$ cat config.mk
export PLATFORM = ihp-sg13g2
export DESIGN_NAME = led_decode_sched
export DESIGN_NICKNAME = d
export VERILOG_FILES = /design/src/rtl/led_decode_sched.sv
export SDC_FILE = /design/constraint.sdc
export NUM_CORES = 1
export LEC_CHECK = 0
export BUFFER_PORTS_ARGS = -buffer_cell sg13g2_buf_4
export CORE_MARGIN = 20
export CORE_UTILIZATION = 50
export CTS_CLUSTER_SIZE = 6
export DETAILED_ROUTE_END_ITERATION = 6
export PLACE_DENSITY_LB_ADDON = 0.05
export SETUP_SLACK_MARGIN = 0.02
export SLEW_MARGIN = 5
export SYNTH_ARGS = -nofsm -noshare
export SYNTH_HDL_FRONTEND = slang
export SYNTH_SLANG_ARGS = --single-unit
$ cat constraint.sdc
create_clock -name clk -period 2.2 [get_ports clk]
set_input_delay 0.11 -clock clk [delete_from_list [all_inputs] [get_ports clk]]
set_output_delay 0.11 -clock clk [all_outputs]
set_load 0.03 [all_outputs]
$ cat src/rtl/led_decode_sched.sv
// Round-robin scheduler giving four requesters timed, non-preemptive ownership of a 3-to-8 LED decoder.
// Optional macro LEDSCHED_BLANK_EN inserts a one-cycle blank (decoder off) after every grant.
module led_decode_sched #(
    parameter int DWELL = 4
) (
    input  logic        clk,
    input  logic        rst,
    input  logic [3:0]  req,
    input  logic [11:0] idx,
    output logic [3:0]  grant,
    output logic        done,
    output logic [2:0]  switch,
    output logic [2:0]  enable,
    output logic [7:0]  led
);

`ifdef LEDSCHED_BLANK_EN
    typedef enum logic [1:0] {IDLE = 2'd0, HOLD = 2'd1, BLANK = 2'd2} state_t;
`else
    typedef enum logic [1:0] {IDLE = 2'd0, HOLD = 2'd1} state_t;
`endif

    localparam logic [7:0] DWELL_M1 = 8'(DWELL - 1);

    state_t      state_r, state_s;
    logic [1:0]  ptr_r, ptr_s, off_s, win_s;
    logic [7:0]  cnt_r, cnt_s;
    logic [3:0]  grant_r, grant_s, rot_s;
    logic [2:0]  switch_r, switch_s, enable_r, enable_s, win_idx_s;
    logic        done_r, done_s, any_s, arb_s;
    logic [7:0]  led_r, led_s;
`ifdef LEDSCHED_BLANK_EN
    logic        to_blank_s;
`endif

    // Round-robin pick: rotate requests so ptr sits at bit 0, then take the lowest set bit.
    always_comb begin
        rot_s = 4'({req, req} >> ptr_r);
        any_s = |req;
        casez (rot_s)
            4'b???1: off_s = 2'd0;
            4'b??10: off_s = 2'd1;
            4'b?100: off_s = 2'd2;
            4'b1000: off_s = 2'd3;
            default: off_s = 2'd0;
        endcase
        win_s = ptr_r + off_s;
        case (win_s)
            2'd0:    win_idx_s = idx[2:0];
            2'd1:    win_idx_s = idx[5:3];
            2'd2:    win_idx_s = idx[8:6];
            2'd3:    win_idx_s = idx[11:9];
            default: win_idx_s = idx[2:0];
        endcase
    end

    // Next-state and next-output logic for the grant FSM.
    always_comb begin
        state_s  = state_r;
        ptr_s    = ptr_r;
        cnt_s    = cnt_r;
        grant_s  = grant_r;
        switch_s = switch_r;
        enable_s = enable_r;
        arb_s    = 1'b0;
`ifdef LEDSCHED_BLANK_EN
        to_blank_s = 1'b0;
`endif
        case (state_r)
            IDLE:    arb_s = 1'b1;
`ifdef LEDSCHED_BLANK_EN
            HOLD:    to_blank_s = (cnt_r == 8'd0);
            BLANK:   arb_s = 1'b1;
`else
            HOLD:    arb_s = (cnt_r == 8'd0);
`endif
            default: arb_s = 1'b1;
        endcase

        if (arb_s && any_s) begin
            state_s  = HOLD;
            grant_s  = 4'b0001 << win_s;
            switch_s = win_idx_s;
            enable_s = 3'b100;
            cnt_s    = DWELL_M1;
            ptr_s    = win_s + 2'd1;
        end else if (arb_s) begin
            state_s  = IDLE;
            grant_s  = 4'b0000;
            enable_s = 3'b000;
            cnt_s    = 8'd0;
`ifdef LEDSCHED_BLANK_EN
        end else if (to_blank_s) begin
            state_s  = BLANK;
            grant_s  = 4'b0000;
            enable_s = 3'b000;
`endif
        end else begin
            // Only HOLD with time remaining reaches here; switch holds while idle.
            cnt_s = cnt_r - 8'd1;
        end

        done_s = (state_s == HOLD) && (cnt_s == 8'd0);
    end

    // State and output registers.
    always_ff @(posedge clk or posedge rst) begin
        if (rst) begin
            state_r  <= IDLE;
            ptr_r    <= 2'd0;
            cnt_r    <= 8'd0;
            grant_r  <= 4'b0000;
            switch_r <= 3'b000;
            enable_r <= 3'b000;
            done_r   <= 1'b0;
        end else begin
            state_r  <= state_s;
            ptr_r    <= ptr_s;
            cnt_r    <= cnt_s;
            grant_r  <= grant_s;
            switch_r <= switch_s;
            enable_r <= enable_s;
            done_r   <= done_s;
        end
    end

    // Active-low one-hot LED pattern for the decoder state of the previous cycle.
    always_comb begin
        if (enable_r == 3'b100) begin
            led_s = ~(8'd1 << switch_r);
        end else begin
            led_s = 8'hFF;
        end
    end

    // LED drive register, one cycle behind switch/enable.
    always_ff @(posedge clk or posedge rst) begin
        if (rst) begin
            led_r <= 8'hFF;
        end else begin
            led_r <= led_s;
        end
    end

    assign grant  = grant_r;
    assign done   = done_r;
    assign switch = switch_r;
    assign enable = enable_r;
    assign led    = led_r;

endmodule

# After elaboration in Yosys (flattened, before gate mapping)
# Cells that the tools add are included.
# op_classes
add_sub_neg,3
eq_ne,9
shift,3
n_mux,12
n_bitwise,1
n_reduce_logical,7
# op_table
operator,count
two-way mux 8 bit,3
logical NOT 8 bit,2
case mux 3 bit (4 select lines),1
two-way mux 4 bit,2
inverter 8 bit,1
"left shift 1 x 3 -> 8 bit, first input constant",1
>> shifter 8 x 2 -> 4 bit,1
"subtractor 8 x 1 -> 8 bit, second input constant",1
"== test 2 x 1 -> 1 bit, second input constant",3
"== test 2 bit, second input constant",3
"== test 3 bit, second input constant",2
two-way mux 3 bit,2
case mux 2 bit (3 select lines),1
"== test 4 bit, second input constant",1
two-way mux 2 bit,2
OR reduction 4 bit,1
"left shift 1 x 2 -> 4 bit, first input constant",1
"adder 2 x 1 -> 2 bit, second input constant",1
adder 2 bit,1
logical AND 1 bit,2
logical NOT 2 bit,1
nonzero test 2 bit,1
two-way mux 1 bit,1
# word_totals
reg_bits,31
inputBits,18
output_inout_bits,19

# Logic depth before layout (Yosys ltp)
# Gate-level depths: netlist of run 1.
# logic_depth
depth_word,6
mapped_depth,7
mapped_depth_nobuf,6

# Least setup slack after synthesis of run 1
# No wires, ideal clock.
# synth_timing
path_kind,register to register
start,register cnt_r[0]
end,"register grant_r[0], in the netlist grant[0]"
arrival_ns,0.959
required_ns,2.073
slack_ns,1.114
stages_incl_launch_ff,7
path_buffers,0
synth_period_minus_slack_ns,1.086
path_cell_list,dfrbpq_1 > or4_2 > nor2b_2 > nand2b_2 > o21ai_1 > a21o_1 > o21ai_1
# synth_between
elab_chain_len,4
elab_cells_between_ends,5
classes_between,2 x mux; 3 x reduce/logical
# synth_lines
element,line_no,text
start: declaration,27,"logic [7:0] cnt_r, cnt_s;"
start signal: assignment,119,cnt_r <= cnt_s;
logical NOT 8 bit (*),75,HOLD: arb_s = (cnt_r == 8'd0);
two-way mux 1 bit (*),69,case (state_r)
logical AND 1 bit,80,if (arb_s && any_s) begin
two-way mux 4 bit / nonzero test 2 bit (equally long branches),n/a,
end signal: assignment,120,grant_r <= grant_s;
end: declaration,28,"logic [3:0] grant_r, grant_s, rot_s;"
# Every way passes the cells marked *; elsewhere a longest branch is shown, timed or not.
# A chain may end at the register's enable or synchronous reset.

# Worst setup path after layout of run 1
# layout_timing
start,register cnt_r[0]
end,"register switch_r[0], in the netlist switch[0]"
# layout_between
elab_chain_len,3
# layout_lines
element,line_no,text
logical NOT 8 bit,75,
two-way mux 1 bit,69,
logical AND 1 bit,80,
end signal: assignment,121,switch_r <= switch_s;
end: declaration,29,"logic [2:0] switch_r, switch_s, enable_r, enable_s, win_idx_s;"
# Every way passes these cells.

==> results.py, run 1 <==
metrics = {
    "timing": {
        "grt_setup_unrepaired": "false",
        "finalSetupTns_ns": 0,
        "hold_violations": 0,
        "clock_skew_ns": 0.00317,
        "finalCritPeriodShare": 0.588,
        "worstMarginPinSlew_ns": 0.303,
        "setup_viol": 0,
        "fin_crit_ns": 1.29,
        "holdWs_ns": 0.171,
        "drv_slew": 0,
        "drv_fanout": 0,
        "fmax_mhz": 773,
        "setup_ws_ns": 0.906,
        "relSlewSlack": 0.879,
    },
    "clock_tree": {
        "clk_pin_slew_worst_paths_ns": 0.05,
        "clock_latency_ns": 0.19,
        "cts_repair_resize_count": 0,
        "cts_tree": "built",
        "clockBufferDepth": 2,
        "htree_num_levels": 2,
        "cts-root-buf": "buf_4",
        "cts_buffers": 5,
        "cts.sinks": 28,
        "postCtsSetupBuffers": 0,
        "cts_hold_buf": 0,
    },
    "run": {
        "drv_cap": 0,
    },
    "cells_and_area": {
        "seq_area_mm2": 0.00137,
        "areaGrowthSynthToFinish_pct": 20.1,
        "drive_gt1_frac": 0.226,
        "n_antenna_cell": 0,
        "multiInputGateArea_mm2": 0.00109,
        "finalNetCount": 228,
        "fillerInstances": 257,
    },
    "synth": {
        "yosysTopAreaCellShare": 0.515,
        "synth_common_cells": "dfrbpq_1, nor2_1, inv_1, o21ai_1, nand2_1",
        "yosysTopAreaCell": "dfrbpq_1",
        "yosysWarnings": 1,
        "syn_avg_cell_area_um2": 16.0,
        "ys_types": 33,
        "ys_seq_area_frac": 0.515,
        "synth-main-ff-cell": "dfrbpq_1",
        "yosys-top-cells-area": "dfrbpq_1, nor2_1, o21ai_1",
        "ys_ff_latch": 28,
        "netlist_area_mm2": 0.00266,
        "netlist_instances": 166,
        "synth_most_common_cell": "dfrbpq_1",
    },
    "worst_setup_path": {
        "cp.arrival_ns": 1.38,
        "endpoint_kind": "flop",
        "slowest_delay_ns": 0.31,
        "cp-start-kind": "flop",
        "slowest_stage": "or4_2",
        "crit_chain": "or4_2 > nor2b_2 > nor2_2 > a21oi_2 > buf_1 > nand4_1 > nor2b_1",
        "ff2ff_setup_slack_ns": 0.91,
        "crit_type": "flop to flop",
        "required_ns": 2.28,
        "crit_path_max_fanout": 7,
    },
    "placement": {
        "pre_cts_ws_ns": 0.856,
        "dp_hpwl_um": 3840,
        "gp_congestion": 0.553,
        "numPortBuffers": 34,
    },
    "drt": {
        "wl_per_cell_um": 22.5,
        "vias": 1250,
        "wirelength_um": 4670,
        "drt_iter0_drc": 114,
        "postRouteAntennaNets": 0,
        "drc": 0,
        "first_pass_iters": 4,
        "viasPerCell": 6.01,
    },
    "global_routing": {
        "antenna_found_initial": 0,
        "grt-ovfl-total": 0,
        "grt_max_degree": 9,
        "grt_pass1_wl_um": 7640,
        "grt_pass1_vias": 1242,
        "grt_usage": 0.0543,
    },
    "power_and_ir_drop": {
        "total_power_mw": 1.95,
        "power_leakage_nw": 127,
        "peakVddDrop_mv": 2.60,
        "p_per_area_mw_per_mm2": 610,
    },
    "hold_path": {
        "hold_class": "input port to flop",
    },
    "floorplanning": {
        "die-area_mm2": 0.0128,
        "ios": 37,
        "initial_core_util": 0.540,
        "core.rowCount": 18,
        "num_tap_cells": 0,
        "die_h_um": 113,
        "die_x_um": 113,
        "core_area_mm2": 0.00493,
    },
    "status": {
        "status": "completed",
    },
}
[kinds of logic (layout without fill, tap and decap cells)]
logic type                after synthesis  in the layout  share of synthesized area
xor gates and xnor gates                2              2                     0.0109
buffers and inverters                  24             65                     0.0743
AOI/OAI and AO/OA                      37             37                      0.141
other                                   1              2                    0.00273
muxes                                   1              1                    0.00682
and+or+nand+nor                        73             73                      0.249
DFF                                    28             28                      0.515
[flip-flops by register name (all words and copies together), names as in the netlist]
signal,flops
done,1
state_r,1
cnt_r,8
grant,4
switch,3
enable,1
led,8
ptr_r,2
[final timing paths]
kind | end | startpoint | depth (start not counted)
worst max-delay path | switch[0]$_DFFE_PP0P_ | cnt_r[0]$_DFF_PP0_ | 7
worst min-delay path | state_r[0]$_DFF_PP0_ | req[0] | 3
worst max register to register | switch[0]$_DFFE_PP0P_ | cnt_r[0]$_DFF_PP0_ | 7
worst min register to register | cnt_r[7]$_DFF_PP0_ | cnt_r[7]$_DFF_PP0_ | 1
max in group asynchronous | cnt_r[4]$_DFF_PP0_ | rst | 3
min in group asynchronous | done$_DFF_PP0_ | rst | 2
[report_power, final]
group | internal (mW) | total (mW) | switching, mW
clock network | 0.0839 | 0.179 | 0.0949
logic | 0.322 | 0.695 | 0.374
registers | 0.979 | 1.08 | 0.0967
[per-layer routing]
metal	track usage	wire [um]	vias up
Metal5	0	0	-
Metal4	0.00230	144	0
Metal3	0.0853	2140	25
Metal2	0.136	2390	562
Metal1	-	-	663
[area by class of cell]
class | instances | share of cell area
Clock buffer | 5 | 0.0227
Inverter | 17 | 0.0295
Multi-Input combinational cell | 113 | 0.339
Sequential cell | 28 | 0.429
Tie cell | 2 | 0.00454
Timing Repair Buffer | 43 | 0.175
[layout by cell type, fill, tap and decap left out, drive strengths merged]
cell type,n
buf,48
dfrbpq,28
nor2,19
inv,17
o21ai,14
nand2,13
nand2b,12
a21oi,10
a22oi,8
nor2b,6
nor3,4
a21o,4
nand4,4
nor4,3
or2,3
or3,3
xor2,2
and3,2
tielo,2
a221oi,1
and2,1
nand3,1
or4,1
mux2,1
nand3b,1
[through the flow]
| step | area, um^2 | util | instances |
|---|---|---|---|
| finish | 3200 | 0.648 | 208 |
| global route | 3200 | 0.648 | 208 |
| CTS | 3200 | 0.648 | 208 |
| detailed placement | 3120 | 0.634 | 203 |
| global placement | 3120 | 0.634 | 203 |
| floorplan | 2670 | - | 167 |
[worst max-delay path, delay by kind of cell, from the launching register on]
family / cells / cell delay, ns
buffers and inverters: 1 / 0.16
AOI/OAI and AO/OA: 1 / 0.11
and+or+nand+nor: 5 / 0.68
DFF: 1 / 0.24
No activity file was read; power rests on OpenSTA's default activity.
==> run 2: changes to the inputs <==
Clock period 2.2 ns to 1.3 ns, I/O delays scaled along.
==> results.py, run 2 (synthesized netlist as in run 1, its figures left out) <==
metrics = {
    "cells_and_area": {
        "drive_gt1_frac": 0.230,
        "layout_common_cells": "buf_4, dfrbpq_1, nor2_1",
        "finalNetCount": 233,
        "areaGrowthSynthToFinish_pct": 21.9,
        "n_antenna_cell": 0,
        "fillerInstances": 274,
        "final_common_cell": "buf_4",
    },
    "global_routing": {
        "antenna_found_initial": 0,
        "grt_pass1_wl_um": 7960,
        "grt_pass1_vias": 1290,
        "grt_max_degree": 9,
        "grt_usage": 0.0567,
        "grt-ovfl-total": 0,
    },
    "drt": {
        "wl_per_cell_um": 22.6,
        "drc": 0,
        "wl_metal3_um": 2290,
        "wl_metal2_um": 2460,
        "drt_iter0_drc": 103,
        "wirelength_um": 4810,
        "postRouteAntennaNets": 0,
        "wl_metal4_um": 66,
        "vias": 1283,
        "viasPerCell": 6.02,
        "first_pass_iters": 4,
    },
    "clock_tree": {
        "htree_num_levels": 2,
        "cts_tree": "built",
        "clock_latency_ns": 0.19,
        "clockBufferDepth": 2,
        "cts_buffers": 5,
        "cts-root-buf": "buf_4",
        "cts.sinks": 28,
        "clk_pin_slew_worst_paths_ns": 0.05,
    },
    "floorplanning": {
        "num_tap_cells": 0,
        "ios": 37,
        "die-area_mm2": 0.0128,
        "die_x_um": 113,
        "core.rowCount": 18,
        "die_h_um": 113,
        "initial_core_util": 0.540,
        "core_area_mm2": 0.00493,
    },
    "power_and_ir_drop": {
        "peakVddDrop_mv": 5.89,
        "p_per_area_mw_per_mm2": 1030,
        "internal-power_mw": 2.36,
        "p_clk_frac": 0.091,
        "seq_power_share": 0.554,
        "p_comb_frac": 0.355,
        "p_sw_frac": 0.291,
        "power_leakage_nw": 121,
        "p_sw_mw": 0.969,
    },
    "timing": {
        "fmax_mhz": 833,
        "drv_fanout": 0,
        "hold_violations": 0,
        "setup_viol": 0,
        "finalCritPeriodShare": 0.923,
        "finalSetupTns_ns": 0,
        "worstMarginPinSlew_ns": 0.269,
        "relSlewSlack": 0.893,
        "clock_skew_ns": 0.00377,
        "grt_setup_unrepaired": "false",
        "fin_crit_ns": 1.20,
        "holdWs_ns": 0.157,
        "drv_slew": 0,
    },
    "placement": {
        "dp_hpwl_um": 3880,
        "numPortBuffers": 34,
        "gp_congestion": 0.535,
    },
    "worst_setup_path": {
        "ff2ff_setup_slack_ns": 0.1,
        "crit_top_cell": "o21ai_1",
        "r2r_end": "grant[2]$_DFFE_PP0P_",
        "required_ns": 1.37,
        "crit_chain": "or4_2 > nor2b_2 > nand2b_2 > o21ai_1 > a21o_1 > o21ai_1",
        "crit_type": "flop to flop",
        "reg2reg_depth": 6,
        "slowest_delay_ns": 0.30,
        "endpoint_kind": "flop",
        "cp-start-kind": "flop",
        "cp.arrival_ns": 1.27,
        "crit_path_max_fanout": 7,
        "cp-endpoint": "grant[2]$_DFFE_PP0P_",
        "worstReg2RegStart": "cnt_r[1]$_DFF_PP0_",
        "slowest_stage": "or4_2",
        "startpoint": "cnt_r[1]$_DFF_PP0_",
    },
    "hold_path": {
        "hold_class": "input port to flop",
        "hold_depth": 4,
    },
    "run": {
        "drv_cap": 0,
    },
    "status": {
        "status": "completed",
    },
}
## run 2: area by class of cell
cell class / count / area (um^2) / area share
Clock buffer: 5 / 72.6 / 0.0224
Tie cell: 2 / 14.5 / 0.00447
Sequential cell: 28 / 1370 / 0.423
Multi-Input combinational cell: 113 / 1100 / 0.338
Timing Repair Buffer: 48 / 595 / 0.183
Inverter: 17 / 94.3 / 0.0291
## run 2: routing by layer
metal	vias up	part of all wire	track usage
Metal2	586	0.51	0.140
Metal3	22	0.48	0.0922
Metal4	0	0.014	0
Metal5	-	0	0
Metal1	675	-	-
## run 2: worst max-delay path, delay by kind of cell (launching register included)
| family | cells | cell delay, ns |
|---|---|---|
| and+or+nand+nor | 3 | 0.52 |
| DFF | 1 | 0.22 |
| AOI/OAI and AO/OA | 3 | 0.33 |
## run 2: repair_timing
| item | CTS | global route |
|---|---|---|
| gates resized for setup | 0 | 2 |
| setup endpoints to repair | 0 | 7 |
| hold buffers | 0 | 0 |
| setup buffers | 0 | 3 |
## run 2: worst min-delay path by stage
stage                       start                    to  slack [ns]
3_5_place_dp   cnt_r[7]$_DFF_PP0_    cnt_r[7]$_DFF_PP0_        0.27
4_1_cts                    req[3]  grant[0]$_DFFE_PP0P_        0.15
3_3_place_gp   cnt_r[7]$_DFF_PP0_    cnt_r[7]$_DFF_PP0_        0.27
5_1_grt                    req[0]  ptr_r[1]$_DFFE_PP0P_        0.15
2_1_floorplan  cnt_r[7]$_DFF_PP0_    cnt_r[7]$_DFF_PP0_        0.26
6_report                   req[3]  grant[0]$_DFFE_PP0P_        0.16
## run 2: per-stage QoR
step                      total power [mW]  std cells  area, um^2  worst slack [ns]   util
after floorplan                       2.58        167        2670             0.214      -
after global placement                3.00        205        3140             0.123  0.636
after detailed placement              3.03        205        3140            0.0631  0.636
after CTS                             3.33        210        3210            0.0462  0.651
after global routing                  3.53        213        3250            0.0235  0.658
final                                 3.33        213        3250            0.0997  0.658
## run 2: power groups by stage
| stage | Clock [mW] | Combinational (mW) | Sequential, mW |
|---|---|---|---|
| 2_1_floorplan | 0 | 0.686 | 1.90 |
| 3_3_place_gp | 0 | 1.16 | 1.84 |
| 3_5_place_dp | 0 | 1.18 | 1.85 |
| 4_1_cts | 0.315 | 1.18 | 1.84 |
| 5_1_grt | 0.353 | 1.30 | 1.88 |
| 6_report | 0.302 | 1.18 | 1.84 |
